File: config.mk
export PLATFORM = ihp-sg13g2
export DESIGN_NAME = sram_copy_client
export DESIGN_NICKNAME = d
export VERILOG_FILES = /design/src/rtl/sram_client_pkg.sv /design/src/rtl/sram_sync2.sv /design/src/rtl/sram_copy_client.sv
export SDC_FILE = /design/constraint.sdc
export NUM_CORES = 1
export LEC_CHECK = 0
export ABC_CLOCK_PERIOD_IN_PS = 1950
export BUFFER_PORTS_ARGS = -buffer_cell sg13g2_buf_2
export CORE_MARGIN = 24
export CORE_UTILIZATION = 52
export DETAILED_ROUTE_END_ITERATION = 10
export PLACE_DENSITY = 0.78
export SYNTH_ARGS = -nofsm -noshare
export SYNTH_HDL_FRONTEND = slang
export SYNTH_HIERARCHICAL = 1
export SYNTH_SLANG_ARGS = --single-unit
File: constraint.sdc
create_clock -name BOARD_CLK -period 1.95 [get_ports BOARD_CLK]
set_input_delay 0.195 -clock BOARD_CLK [delete_from_list [all_inputs] [get_ports BOARD_CLK]]
set_output_delay 0.195 -clock BOARD_CLK [all_outputs]
set_load 0.01 [all_outputs]
File: src/rtl/sram_client_pkg.sv
// Shared definitions for SRAM controller port clients: bus widths,
// client sequencing states and wrapping address arithmetic.
package sram_client_pkg;

    localparam int unsigned SRAM_ADDR_W = 20;
    localparam int unsigned SRAM_DATA_W = 16;

    typedef logic [SRAM_ADDR_W-1:0] sram_addr_t;
    typedef logic [SRAM_DATA_W-1:0] sram_data_t;

    typedef enum logic [2:0] {
        S_IDLE,
        S_RD_REQ,
        S_RD_ACK,
        S_RD_DATA,
        S_WR_REQ,
        S_WR_GAP,
        S_DONE
    } client_state_e;

    // Base plus word index; wraps modulo 2^SRAM_ADDR_W.
    function automatic sram_addr_t addr_at(input sram_addr_t base, input logic [15:0] idx);
        return base + sram_addr_t'(idx);
    endfunction

endpackage

File: src/rtl/sram_sync2.sv
// Two-flop level synchronizer for a single control bit, reset to 0.
module sram_sync2 (
    input  logic clk,
    input  logic rst_n,
    input  logic d,
    output logic q
);

    logic meta_q, meta_d;
    logic sync_q, sync_d;

    // Next values: shift the input through two stages.
    always_comb begin
        meta_d = d;
        sync_d = meta_q;
    end

    // Synchronizer stages.
    always_ff @(posedge clk or negedge rst_n) begin
        if (!rst_n) begin
            meta_q <= 1'b0;
            sync_q <= 1'b0;
        end else begin
            meta_q <= meta_d;
            sync_q <= sync_d;
        end
    end

    assign q = sync_q;

endmodule

File: src/rtl/sram_copy_client.sv
// Block-copy engine on one SRAM controller client port. Reads src+i,
// waits for the DataReady low/high handshake, then writes the word to dst+i.
// Optional fill mode (write cmd_pattern, no reads) enabled by the macro
// SRAM_COPY_FILL_EN; without it every command is a copy.
module sram_copy_client
    import sram_client_pkg::*;
#(
    parameter int unsigned ACK_TIMEOUT = 64,
    parameter int unsigned WR_GAP      = 2
) (
    input  logic                   BOARD_CLK,
    input  logic                   RESET_N,
    input  logic                   cmd_valid,
    output logic                   cmd_ready,
    input  logic [SRAM_ADDR_W-1:0] cmd_src,
    input  logic [SRAM_ADDR_W-1:0] cmd_dst,
    input  logic [15:0]            cmd_len,
    input  logic                   cmd_fill,
    input  logic [SRAM_DATA_W-1:0] cmd_pattern,
    output logic [SRAM_ADDR_W-1:0] AddressToSRAM,
    output logic [SRAM_DATA_W-1:0] DataToSRAM,
    output logic                   QueueReadReq,
    output logic                   QueueWriteReq,
    input  logic                   DataReady,
    input  logic [SRAM_DATA_W-1:0] DataFromSRAM,
    output logic                   busy,
    output logic                   done,
    output logic                   error,
    output logic [15:0]            words_done
);

    localparam int unsigned TMO_W = $clog2(ACK_TIMEOUT) + 1;
    localparam int unsigned GAP_W = $clog2(WR_GAP + 1) + 1;
    localparam logic [TMO_W-1:0] TMO_LAST = TMO_W'(ACK_TIMEOUT - 1);
    localparam logic [GAP_W-1:0] GAP_LAST = (WR_GAP == 0) ? '0 : GAP_W'(WR_GAP - 1);

    client_state_e state_q, state_d;
    sram_addr_t    src_q, src_d;
    sram_addr_t    dst_q, dst_d;
    logic [15:0]   len_q, len_d;
    logic [15:0]   idx_q, idx_d;
    sram_data_t    data_q, data_d;
    logic [TMO_W-1:0] tmo_q, tmo_d;
    logic [GAP_W-1:0] gap_q, gap_d;
    logic          error_q, error_d;
    logic [15:0]   words_done_q, words_done_d;

    logic          ready_sync;
    logic          last_word;
    logic          fill_mode;
    logic          start_fill;
    sram_data_t    wr_data;
    client_state_e next_after_gap;

`ifdef SRAM_COPY_FILL_EN
    logic          fill_q, fill_d;
    sram_data_t    pattern_q, pattern_d;

    assign fill_mode  = fill_q;
    assign start_fill = cmd_fill;
    assign wr_data    = fill_q ? pattern_q : data_q;
`else
    logic          unused_fill_inputs;

    assign unused_fill_inputs = ^{cmd_fill, cmd_pattern};
    assign fill_mode  = 1'b0;
    assign start_fill = 1'b0;
    assign wr_data    = data_q;
`endif

    sram_sync2 u_ready_sync (
        .clk   (BOARD_CLK),
        .rst_n (RESET_N),
        .d     (DataReady),
        .q     (ready_sync)
    );

    // State and datapath registers.
    always_ff @(posedge BOARD_CLK or negedge RESET_N) begin
        if (!RESET_N) begin
            state_q      <= S_IDLE;
            src_q        <= '0;
            dst_q        <= '0;
            len_q        <= '0;
            idx_q        <= '0;
            data_q       <= '0;
            tmo_q        <= '0;
            gap_q        <= '0;
            error_q      <= 1'b0;
            words_done_q <= '0;
`ifdef SRAM_COPY_FILL_EN
            fill_q       <= 1'b0;
            pattern_q    <= '0;
`endif
        end else begin
            state_q      <= state_d;
            src_q        <= src_d;
            dst_q        <= dst_d;
            len_q        <= len_d;
            idx_q        <= idx_d;
            data_q       <= data_d;
            tmo_q        <= tmo_d;
            gap_q        <= gap_d;
            error_q      <= error_d;
            words_done_q <= words_done_d;
`ifdef SRAM_COPY_FILL_EN
            fill_q       <= fill_d;
            pattern_q    <= pattern_d;
`endif
        end
    end

    // Next-state and datapath update: command latch, handshake waits with timeout, write pacing.
    always_comb begin
        state_d      = state_q;
        src_d        = src_q;
        dst_d        = dst_q;
        len_d        = len_q;
        idx_d        = idx_q;
        data_d       = data_q;
        tmo_d        = tmo_q;
        gap_d        = gap_q;
        error_d      = error_q;
        words_done_d = words_done_q;
`ifdef SRAM_COPY_FILL_EN
        fill_d       = fill_q;
        pattern_d    = pattern_q;
`endif
        last_word      = (idx_q + 16'd1) == len_q;
        next_after_gap = last_word ? S_DONE : (fill_mode ? S_WR_REQ : S_RD_REQ);

        case (state_q)
            S_IDLE: begin
                if (cmd_valid) begin
                    src_d        = cmd_src;
                    dst_d        = cmd_dst;
                    len_d        = cmd_len;
                    idx_d        = '0;
                    error_d      = 1'b0;
                    words_done_d = '0;
`ifdef SRAM_COPY_FILL_EN
                    fill_d       = cmd_fill;
                    pattern_d    = cmd_pattern;
`endif
                    if (cmd_len == '0) begin
                        state_d = S_DONE;
                    end else if (start_fill) begin
                        state_d = S_WR_REQ;
                    end else begin
                        state_d = S_RD_REQ;
                    end
                end
            end
            S_RD_REQ: begin
                tmo_d   = '0;
                state_d = S_RD_ACK;
            end
            S_RD_ACK: begin
                if (!ready_sync) begin
                    tmo_d   = '0;
                    state_d = S_RD_DATA;
                end else if (tmo_q == TMO_LAST) begin
                    error_d = 1'b1;
                    state_d = S_DONE;
                end else begin
                    tmo_d = tmo_q + 1'b1;
                end
            end
            S_RD_DATA: begin
                if (ready_sync) begin
                    data_d  = DataFromSRAM;
                    state_d = S_WR_REQ;
                end else if (tmo_q == TMO_LAST) begin
                    error_d = 1'b1;
                    state_d = S_DONE;
                end else begin
                    tmo_d = tmo_q + 1'b1;
                end
            end
            S_WR_REQ: begin
                words_done_d = words_done_q + 16'd1;
                gap_d        = '0;
                // A zero-length gap skips the pacing state and advances directly.
                if (WR_GAP == 0) begin
                    idx_d   = idx_q + 16'd1;
                    state_d = next_after_gap;
                end else begin
                    state_d = S_WR_GAP;
                end
            end
            S_WR_GAP: begin
                if (gap_q == GAP_LAST) begin
                    idx_d   = idx_q + 16'd1;
                    state_d = next_after_gap;
                end else begin
                    gap_d = gap_q + 1'b1;
                end
            end
            S_DONE: begin
                state_d = S_IDLE;
            end
            default: begin
                state_d = S_IDLE;
            end
        endcase
    end

    // Port outputs decoded from the current state; idle values are all zero.
    always_comb begin
        cmd_ready     = (state_q == S_IDLE);
        busy          = (state_q != S_IDLE);
        done          = (state_q == S_DONE);
        QueueReadReq  = (state_q == S_RD_REQ);
        QueueWriteReq = (state_q == S_WR_REQ);
        AddressToSRAM = '0;
        DataToSRAM    = '0;
        if (state_q == S_RD_REQ) begin
            AddressToSRAM = addr_at(src_q, idx_q);
        end else if (state_q == S_WR_REQ) begin
            AddressToSRAM = addr_at(dst_q, idx_q);
            DataToSRAM    = wr_data;
        end
    end

    assign error      = error_q;
    assign words_done = words_done_q;

endmodule

== Word-level counts from Yosys, hierarchy flattened ==
Index checks and enable logic that the tools add are counted.
Storage, ports and cells
  bits in registers: 120
  latch bits: 0
  RAM bits: 0
  memory bits (read-only): 0
  input port bits: 93
  output and inout bits: 58
  word-level logic and storage cells: 75
  memories kept: 0
Cells by class
  add/sub/neg operators: 6
  multiply operators: 0
  div/mod/pow operators: 0
  order comparisons: 0
  equality and inequality tests: 14
  shifts and indexed selects: 0
  muxes and demuxes: 27
  bitwise logic cells: 0
  reductions and logical operators: 16
Operators by type and width (count)
  $mux 16: 4
  $pmux 16 s2: 2
  $add 20x16->20: 2
  $mux 20: 2
  $add 16x1->16 const B: 2
  $mux 3: 8
  $mux 7: 3
  $pmux 7 s3: 1
  $pmux 3 s6: 1
  $eq 16x16->1: 1
  $logic_not 16->1: 1
  $reduce_and 2->1: 6
  $eq 3x3->1 const B: 3
  $reduce_bool 3->1: 3
  $ne 2x2->1 const B: 4
  $add 7x1->7 const B: 1
  $eq 7x6->1 const B: 1
  $eq 3x1->1 const B: 2
  $eq 3x2->1 const B: 2
  $pmux 3 s2: 1
  $reduce_bool 2->1: 3
  $mux 1: 4
  $reduce_and 4->1: 1
  $add 3x1->3 const B: 1
  4 further kinds: 4

== Longest topological paths before layout ==
Gate-level depths: netlist of the first run.
  depth in word-level cells: 5
  mapped depth: 15

== Hierarchy ==
Netlist of the first run, hierarchy kept.
By module, submodules not included
  sram_copy_client: instances 1, cells an instance 899, area each 13810.3 µm²
  sram_sync2: instances 1, cells an instance 2, area each 98.0 µm²

== Worst setup path before layout of the first run ==
Ideal clock, no wire load.
  path type: reg-to-output
  start: register idx_q[3]
  end: output port AddressToSRAM[19]
  data arrival time: 1.797 ns
  setup slack: -0.042 ns
  cell stages (with the launch flop): 14
  buffers on the path: 2
  cells stage by stage: dfrbpq_1 -> buf_8 -> nand2_1 -> a221oi_1 -> nor3_1 -> a221oi_1 -> a221oi_1 -> a21oi_2 -> a221oi_1 -> nor4_1 -> or3_1 -> buf_8 -> nand3b_1 -> nand4_1
Between the ends
  word-level cells in the longest chain between the ends: 3
  elaborated cells between the ends (all ways): 4
  those cells by class: add/sub (2); mux (2)
Ends and longest elaborated chain
  start: declaration: line sram_copy_client.sv:41  | logic [15:0] idx_q, idx_d;
  start signal: assignment: line sram_copy_client.sv:100  | idx_q <= idx_d;
  $add 20x16->20: line sram_client_pkg.sv:23  | return base + sram_addr_t'(idx);
  $mux 20: line sram_copy_client.sv:219  | end else if (state_q == S_WR_REQ) begin
  $mux 20 *: line sram_copy_client.sv:217  | if (state_q == S_RD_REQ) begin
  end: declaration: line sram_copy_client.sv:20  | output logic [SRAM_ADDR_W-1:0] AddressToSRAM,
Mark *: on every way between the ends. The rest lies on a longest branch, timed or not.

== Final worst setup path of the first run ==
  start: register idx_q[1]
  end: output port AddressToSRAM[15]
The elaborated chain is that of the path after synthesis.

==> flow_summary_export.csv, run 1 <==
group,metric,value,unit
layout,synthToLayoutAreaGrowth,30.4,%
placed_design,place_area,0.0157,sq mm
outcome,status,"complete, but fails checks",
synthesis,synth_nets,994,
layout,antenna_cells,0,
drt,wl_metal3,12.9,mm
synthesis,yosysSeqAreaShare,42.3,%
sta,maxSlewHeadroom,82.8,%
clock_tree,tritoncts,"done",
synthesis,yosys.cell_types.count,31,
synthesis,netlist_instances,901,
setup_path,r2r-end,"state_q[2]",
min_path,hold_path.class,"in2reg",
synthesis,synth_top_area_share,42.3,%
placed_design,port_buffers,133,
sta,slew_viol_final,0,
synthesis,synth_seq_cells,120,
setup_path,rrSetupSlack,-0.09,ns
global_routing,metal2_usage,24.6,%
setup_path,crit_path_max_incr_delay,0.21,ns
floorplanning,tap_cells,0,
floorplanning,core,0.0259,sq mm
setup_path,worstPathBufferInverterCount,7,
synthesis,avgSynthCellArea,15.4,sq um
setup_path,crit_path_max_fanout,4,
floorplanning,pin_count,151,
sta,worst_slew_pin_slew,0.431,ns
setup_path,end_kind,"output pin",
layout,drive_above_1_share,19.5,%
setup_path,rr_worst_depth,12,
drt,firstDrtPassIters,5,
placed_design,post-place-ws,-0.282,ns
synthesis,synth_area_leaders,"dfrbpq_1 42%, mux2_1 9.3%, xnor2_1 5.7%",
global_routing,grt_overflow,0,
layout,nets,1318,
global_routing,grtUsageTotal,9.25,%
global_routing,use_metal3,13.5,%
sta,min_period_over_period,135,%
clock_tree,path_clk_slew,0.02,ns
layout,fin_area,0.0181,sq mm
clock_tree,clockBufferDepth,3,
sta,fin_ws,-0.691,ns
sta,fin_skew,0.0125,ns
floorplanning,num_rows,42,
drt,drt_iter0_drc,514,
sta,setup_violations,18,
global_routing,busiest_layer,"Metal2",
setup_path,cp_slowest_cell,"a221oi_1",
global_routing,grt_first_pass_wirelength,48.4,mm
floorplanning,die_height,212,microns
sta,min_period,2.64,ns
setup_path,crit_arrival,2.45,ns
power,p_leak,623,nW
clock_tree,numCtsBuffers,49,
min_path,hold-path-cell-count,3,
min_path,hp-start,"cmd_dst[16]",
drt,drc_errors,0,
power,vdd_drop_max,18.9,mV
setup_path,cp-start-kind,"flop",
placed_design,place_congestion,0.570,
sta,tns,-8.01,ns
placed_design,dp_hpwl,23.9,mm
floorplanning,die_x,212,microns
sta,fmax,379,MHz
global_routing,metal4_usage,0.0489,%
layout,final_common_cell,"buf_2",
power,power_density,665,mW/mm^2
setup_path,r2r_start,"idx_q[1]",
global_routing,grt_pass1_vias,7172,
sta,drv_fanout,1,
setup_path,crit_required,1.75,ns
floorplanning,dieArea,0.0448,sq mm
drt,routed_wl,31.4,mm
drt,metal2_length,17.3,mm
synthesis,synth_top_area_cell,"dfrbpq_1",
clock_tree,root_buffer,"buf_8",
outcome,violations,"fanout limit, setup timing",
run,maxCapViolations,0,
layout,layout_common_cells,"158 x buf_2, 151 x buf_1, 116 x dfrbpq_1",
clock_tree,clk_latency,0.37,ns
global_routing,grt_max_degree,17,
global_routing,antenna_found_initial,0,
drt,antenna_left,0,
setup_path,critPathKind,"reg2out",
clock_tree,cts_sinks,120,
drt,via_per_inst,6.04,
drt,vias,7435,
synthesis,ys_warn_count,4,
drt,routedWlPerCell,25.5,microns
sta,hold_viol,0,
floorplanning,start_util,53.7,%
clock_tree,htreeDepth,5,
synthesis,synth_area,0.0139,sq mm
drt,metal4_length,1.25,mm
setup_path,crit_chain,"buf_2 > inv_2 > a221oi_1 > nor3_2 > a221oi_1 > buf_2 > buf_8 > a221oi_1 > a21oi_2 > a221oi_1 > buf_2 > buf_1 > nor3_2 > o21ai_1 > xnor2_1 > o21ai_1 > buf_2",
setup_path,cp_top_family,"compound AO/OA/AOI/OAI gates",
min_path,whs_endpoint,"dst_q[16]",
sta,rsz0062_at_grt,"true",
-- through the flow --
| step | power (mW) | hold WS [ns] | instances | utilization (%) |
|---|---|---|---|---|
| after detailed placement | 8.50 | 0.187 | 1115 | 60.4 |
| after floorplan | 7.39 | 0.184 | 901 | - |
| after CTS | 12.0 | 0.00468 | 1219 | 69.1 |
| final | 12.1 | 0.0216 | 1231 | 70.0 |
| after global routing | 12.7 | 0.00189 | 1231 | 70.0 |
| after global placement | 8.37 | 0.186 | 1115 | 60.4 |
-- cell usage after synthesis --
master    instances
a21o_1           10
a21oi_1          42
a21oi_2           1
a221oi_1         12
a22oi_1          24
and2_1           40
and3_1            3
and3_2            2
and4_1            7
buf_1            64
buf_2             8
buf_4             3
buf_8             4
dfrbpq_1        120
inv_1            38
mux2_1           71
nand2_1          73
nand2b_1         14
nand3_1          40
nand3b_1          7
nand4_1          12
nor2_1           79
nor2b_1          10
nor3_1           17
nor3_2            1
nor4_1           10
o21ai_1          83
or2_1            17
or3_1             4
xnor2_1          55
xor2_1           30
-- per-layer routing --
layer,share of wire (%),up-vias
Metal1,-,3825
Metal2,55,3391
Metal3,41,217
Metal4,4.0,2
Metal5,0.025,-
-- report_power, final --
group,total [mW],switching [mW],internal [mW]
clock network,3.40,0.966,2.44
registers,5.09,0.533,4.55
logic,3.58,1.79,1.79
total,12.1,3.29,8.78
-- worst max-delay path by stage --
stage	startpoint	endpoint	slack [ns]	cells past startpoint
floorplan	idx_q[1]	AddressToSRAM[19]	-0.02	13
global placement	idx_q[1]	AddressToSRAM[16]	-0.18	15
detailed placement	idx_q[1]	AddressToSRAM[16]	-0.28	15
CTS	idx_q[1]	AddressToSRAM[15]	-0.64	17
global route	idx_q[1]	AddressToSRAM[17]	-0.90	15
finish	idx_q[1]	AddressToSRAM[15]	-0.69	17
-- kinds of logic after synthesis --
family / after synthesis / synth area share, %
buf+inv: 117 / 6.34
simple gates: 336 / 21.0
xor+xnor: 85 / 8.87
mux: 71 / 9.26
compound gates: 172 / 12.3
flops: 120 / 42.3
-- worst register-to-register path: cells and delay by family, from the launching register on --
kind	cells	stage delay, ns
compound gates	3	0.28
simple gates	8	1.24
buf+inv	1	0.17
flops	1	0.20
-- area by class of cell --
cell class | count | area (sq um)
flip-flops and latches | 120 | 5890
multi-input cells | 664 | 7240
fillers | 1231 | 7770
clock inverters | 8 | 43.5
inverters | 38 | 210
clock buffers | 49 | 1500
repair buffers | 352 | 3250
-- registers in the layout, indices dropped and copies added, names as in the netlist --
register / count
idx_q: 16
words_done: 16
error: 1
src_q: 20
tmo_q: 7
data_q: 16
u_ready_sync/meta_q: 1
dst_q: 20
len_q: 16
u_ready_sync/q: 1
state_q: 3
gap_q: 3
-- timing repair --
action                                 4_1_cts  5_1_grt
pin swaps                                   22       28
setup buffers                               16        9
setup endpoints to repair                   19       22
hold buffers                                31        5
gates resized for setup                     19       17
endpoints found under the hold margin       31        5
Note: power is estimated with default switching activity, not from simulation.
==> inputs of run 2 (changes only) <==
--- a/config.mk
+++ b/config.mk
@@ -7,10 +7,13 @@
 export LEC_CHECK = 0
 export ABC_CLOCK_PERIOD_IN_PS = 1950
 export BUFFER_PORTS_ARGS = -buffer_cell sg13g2_buf_2
+export CELL_PAD_IN_SITES_DETAIL_PLACEMENT = 1
+export CELL_PAD_IN_SITES_GLOBAL_PLACEMENT = 2
 export CORE_MARGIN = 24
-export CORE_UTILIZATION = 52
+export CORE_UTILIZATION = 33
 export DETAILED_ROUTE_END_ITERATION = 10
-export PLACE_DENSITY = 0.78
+export PLACE_DENSITY = 0.77
+export SKIP_LAST_GASP = 1
 export SYNTH_ARGS = -nofsm -noshare
 export SYNTH_HDL_FRONTEND = slang
 export SYNTH_HIERARCHICAL = 1
==> flow_summary_export.csv, run 2 (synthesis results as in run 1) <==
group,metric,value,unit
drt,routed_wl,35.6,mm
drt,antenna_left,0,
sta,drv_fanout,1,
sta,rsz0062_at_grt,"true",
placed_design,place_congestion,0.518,
clock_tree,numCtsBuffers,49,
clock_tree,path_clk_slew,0.03,ns
layout,layout_common_cells,"179 x buf_1, 160 x buf_2, 114 x dfrbpq_1",
global_routing,grt_pass1_vias,7840,
drt,routedWlPerCell,28.0,microns
outcome,status,"complete, but fails checks",
sta,slew_viol_final,0,
layout,fin_area,0.0185,sq mm
clock_tree,tritoncts,"done",
layout,antenna_cells,0,
drt,via_per_inst,5.69,
floorplanning,die_x,253,microns
sta,tns,-7.99,ns
global_routing,grt_overflow,0,
layout,nets,1357,
layout,synthToLayoutAreaGrowth,33.0,%
layout,drive_above_1_share,19.2,%
placed_design,port_buffers,133,
layout,final_common_cell,"buf_1",
global_routing,antenna_found_initial,0,
setup_path,critPathKind,"reg2out",
setup_path,crit_arrival,2.39,ns
layout,nFillCells,2862,
floorplanning,num_rows,53,
floorplanning,die_height,253,microns
power,power_density,664,mW/mm^2
floorplanning,pin_count,151,
placed_design,dp_hpwl,27.4,mm
drt,vias,7230,
global_routing,grt_first_pass_wirelength,54.5,mm
layout,top_regs,"dst_q x20, src_q x20",
global_routing,grt_max_degree,17,
sta,maxSlewHeadroom,82.7,%
setup_path,crit_path_max_fanout,6,
floorplanning,start_util,33.9,%
clock_tree,htreeDepth,5,
floorplanning,dieArea,0.0642,sq mm
sta,min_period,2.58,ns
sta,worst_slew_pin_slew,0.433,ns
power,vdd_drop_max,7.31,mV
setup_path,end_kind,"output pin",
clock_tree,clk_latency,0.37,ns
min_path,hold_path.class,"in2reg",
drt,drt_iter0_drc,269,
placed_design,place_area,0.0158,sq mm
power,total_power,12.3,mW
setup_path,cp-start-kind,"flop",
sta,fmax,387,MHz
sta,fin_skew,0.00487,ns
sta,setup_violations,19,
sta,min_period_over_period,132,%
clock_tree,root_buffer,"buf_8",
setup_path,crit_required,1.75,ns
floorplanning,tap_cells,0,
drt,firstDrtPassIters,4,
run,maxCapViolations,0,
floorplanning,core,0.0411,sq mm
clock_tree,clockBufferDepth,3,
drt,drc_errors,0,
clock_tree,cts_sinks,120,
outcome,violations,"fanout limit, setup timing",
power,p_leak,1430,nW
global_routing,grtUsageTotal,7.29,%
sta,fin_ws,-0.631,ns
sta,hold_viol,0,
[run 2: cell count changes in the layout (fill, tap and decap cells not counted), sizes merged]
cell	delta
dlygate4sd3	+10
buf	+29
[run 2: area by class of cell]
cell class | count | area (sq um) | share of cell area, %
Multi-Input combinational cell | 664 | 7240 | 39.1
Inverter | 38 | 209 | 1.13
Clock buffer | 49 | 1500 | 8.13
Sequential cell | 120 | 5890 | 31.8
Clock inverter | 8 | 43.5 | 0.235
Timing Repair Buffer | 391 | 3620 | 19.5
[run 2: layer usage]
metal | up-vias | track usage [%] | routed length, microns
Metal3 | 69 | 11.5 | 15400
Metal4 | 0 | 0 | 320
Metal2 | 3270 | 18.3 | 19800
Metal5 | - | 0 | 0
Metal1 | 3891 | - | -
[run 2: final timing paths]
kind / from / to / slack, ns / depth (start not counted)
setup reg to reg: idx_q[1] / state_q[1] / -0.14 / 12
hold / removal: cmd_src[4] / src_q[4] / 0.02 / 2
hold reg to reg: u_ready_sync/meta_q / u_ready_sync/q / 0.19 / 0
max in group asynchronous: RESET_N / dst_q[4] / 1.31 / 3
setup / recovery: idx_q[2] / AddressToSRAM[15] / -0.63 / 16
min in group asynchronous: RESET_N / error / 0.20 / 2
[run 2: metrics by stage]
stage / util (%) / worst slack [ns] / hold WS (ns) / instances
final: 45.0 / -0.631 / 0.0217 / 1270
after global routing: 45.0 / -0.843 / 0.00162 / 1270
after CTS: 44.4 / -0.626 / 0.000115 / 1255
after detailed placement: 38.5 / -0.309 / 0.186 / 1133
after global placement: 38.5 / -0.205 / 0.186 / 1133
after floorplan: - / -0.0201 / 0.184 / 901
[run 2: power by group]
part,switching (mW),internal [mW]
Clock,0.998,2.44
Sequential,0.512,4.56
Combinational,1.89,1.88
Total,3.40,8.88
[run 2: worst max-delay path: stages (launching register included)]
cell and delay (ns):
dfrbpq_2 0.22, nand2_2 0.05, a221oi_1 0.20, nor3_2 0.08, a221oi_1 0.16, buf_2 0.14
a221oi_1 0.05, nor4_1 0.17, buf_2 0.12, a221oi_1 0.04, buf_2 0.11, buf_2 0.08
nor3_2 0.10, o21ai_1 0.15, xnor2_1 0.13, o21ai_1 0.10, buf_2 0.12
[run 2: what timing repair did]
item                                   CTS  global route
setup buffers                           29            10
setup endpoints to repair               18            45
pin swaps                               22            17
hold buffers                            36            10
endpoints found under the hold margin   36            10
gates resized for setup                 20            12
gates cloned                             0             0
==> inputs of run 3 (changes only) <==
--- a/config.mk
+++ b/config.mk
@@ -12,6 +12,7 @@
 export CORE_MARGIN = 24
 export CORE_UTILIZATION = 33
 export DETAILED_ROUTE_END_ITERATION = 10
+export GPL_TIMING_DRIVEN = 0
 export PLACE_DENSITY = 0.77
 export SKIP_LAST_GASP = 1
 export SYNTH_ARGS = -nofsm -noshare
==> flow_summary_export.csv, run 3 (synthesis results as in run 1) <==
group,metric,value,unit
outcome,status,"complete, but fails checks",
outcome,violations,"fanout limit, setup timing",
global_routing,grt_pass1_vias,8098,
sta,fin_ws,-0.848,ns
drt,routed_wl,40.0,mm
global_routing,grt_first_pass_wirelength,59.7,mm
drt,drc_errors,0,
sta,hold_viol,0,
layout,layout_common_cells,"161 x buf_1, 159 x buf_2, 114 x dfrbpq_1",
sta,fin_skew,0.00565,ns
clock_tree,root_buffer,"buf_8",
global_routing,grtUsageTotal,8.19,%
setup_path,r2r_start,"idx_q[0]",
layout,fin_cells,1285,
sta,fmax,357,MHz
floorplanning,dieArea,0.0642,sq mm
drt,via_per_inst,5.88,
clock_tree,numCtsBuffers,49,
global_routing,grt_overflow,0,
min_path,whs_endpoint,"len_q[9]",
placed_design,post-place-ws,-0.865,ns
floorplanning,core,0.0411,sq mm
floorplanning,pin_count,151,
power,power_density,667,mW/mm^2
floorplanning,tap_cells,0,
min_path,hold-path-cell-count,2,
placed_design,dp.cells,1098,
clock_tree,cts_sinks,120,
drt,routedWlPerCell,31.2,microns
drt,firstDrtPassIters,4,
sta,drv_fanout,1,
run,maxCapViolations,0,
drt,metal2_length,21.4,mm
floorplanning,die_height,253,microns
layout,final_common_cell,"buf_1",
global_routing,grt_max_degree,17,
clock_tree,tritoncts,"done",
setup_path,rr_worst_depth,14,
layout,top_regs,"dst_q x20, src_q x20",
layout,nets,1372,
setup_path,crit_arrival,2.60,ns
power,vdd_drop_max,11.4,mV
setup_path,crit_required,1.75,ns
sta,worst_slew_pin_slew,0.363,ns
setup_path,cp-start-kind,"flop",
drt,wl_metal3,17.8,mm
setup_path,crit_path_max_fanout,6,
layout,synthToLayoutAreaGrowth,37.6,%
sta,maxSlewHeadroom,85.5,%
layout,antenna_cells,0,
clock_tree,htreeDepth,5,
min_path,hold_path.class,"in2reg",
sta,min_period_over_period,143,%
setup_path,end_kind,"output pin",
floorplanning,start_util,33.9,%
sta,min_period,2.80,ns
layout,drive_above_1_share,22.6,%
drt,antenna_left,0,
min_path,hp-start,"cmd_len[9]",
placed_design,dp_hpwl,30.2,mm
drt,drt_iter0_drc,269,
placed_design,port_buffers,133,
sta,rsz0062_at_grt,"true",
power,p_leak,1400,nW
drt,vias,7553,
floorplanning,num_rows,53,
sta,setup_violations,19,
setup_path,r2r-end,"state_q[1]",
placed_design,place_congestion,0.518,
global_routing,antenna_found_initial,0,
clock_tree,clockBufferDepth,3,
setup_path,rrSetupSlack,-0.06,ns
setup_path,critPathKind,"reg2out",
floorplanning,die_x,253,microns
drt,metal4_length,832,microns
sta,slew_viol_final,0,
clock_tree,clk_latency,0.37,ns
clock_tree,path_clk_slew,0.03,ns
-- run 3: changes by cell type in the layout (fill, tap and decap cells not counted), moves of 5 or more --
cell,previous run,this run
buf_4,3,11
buf_1,179,161
dlygate4sd3_1,46,59
buf_8,36,48
nor2_2,6,11
nor2_1,73,68
-- run 3: timing repair --
action                                  in CTS  in global routing
gates resized for setup                     79                 39
hold endpoints to repair                    55                  4
gates cloned                                 0                  0
pin swaps                                   41                 30
endpoints found under the setup margin     109                 85
setup buffers                               70                 15
hold buffers                                55                  4
-- run 3: worst max-delay path by stage --
stage,start,end,slack [ns],cells past startpoint
5_1_grt,idx_q[0],AddressToSRAM[15],-1.06,17
3_5_place_dp,idx_q[3],AddressToSRAM[18],-0.86,15
6_report,dst_q[3],AddressToSRAM[18],-0.85,17
3_3_place_gp,idx_q[1],AddressToSRAM[18],-0.68,14
2_1_floorplan,idx_q[1],AddressToSRAM[19],-0.02,13
4_1_cts,idx_q[3],AddressToSRAM[18],-0.83,18
-- run 3: worst max-delay path, stage by stage, from the launching register on --
cell	delay [ns]
dfrbpq_1	0.17
buf_2	0.11
nand2_1	0.06
a221oi_1	0.23
nor3_2	0.09
a221oi_1	0.16
buf_2	0.13
buf_1	0.07
a221oi_1	0.04
nor4_2	0.27
a221oi_1	0.09
buf_2	0.13
nor4_2	0.15
or3_1	0.14
buf_8	0.09
mux2_1	0.16
nand2_2	0.05
buf_8	0.08
-- run 3: layout make-up --
| class | instances | area (sq um) |
|---|---|---|
| Fill cell | 2806 | 21900 |
| Multi-Input combinational cell | 664 | 7350 |
| Sequential cell | 120 | 5890 |
| Timing Repair Buffer | 334 | 3490 |
| Clock buffer | 49 | 1500 |
| Buffer | 72 | 642 |
| Inverter | 38 | 216 |
| Clock inverter | 8 | 43.5 |
-- run 3: per-layer routing --
layer   GRT usage, %  share of wire, %
Metal3          13.2                45
Metal4         0.268               2.1
Metal2          20.0                53
Metal5             0            0.0075
-- run 3: stage by stage --
stage	cell area [sq um]	setup TNS, ns	utilization, %	hold slack, ns	power (mW)
finish	19100	-10.48	46.6	0.0268	12.8
global route	19100	-14.33	46.6	-0.000167	13.5
CTS	18900	-9.60	46.0	0.00338	12.7
detailed placement	15600	-26.59	38.0	0.185	8.74
global placement	15100	-18.40	36.8	0.186	8.50
floorplan	13900	-0.0466	-	0.184	7.39
-- run 3: where the power goes --
| group | internal [mW] | switching, mW | total, mW |
|---|---|---|---|
| Clock | 2.44 | 1.03 | 3.47 |
| Sequential | 4.55 | 0.443 | 5.00 |
| Combinational | 2.12 | 2.17 | 4.29 |
| Total | 9.11 | 3.65 | 12.8 |
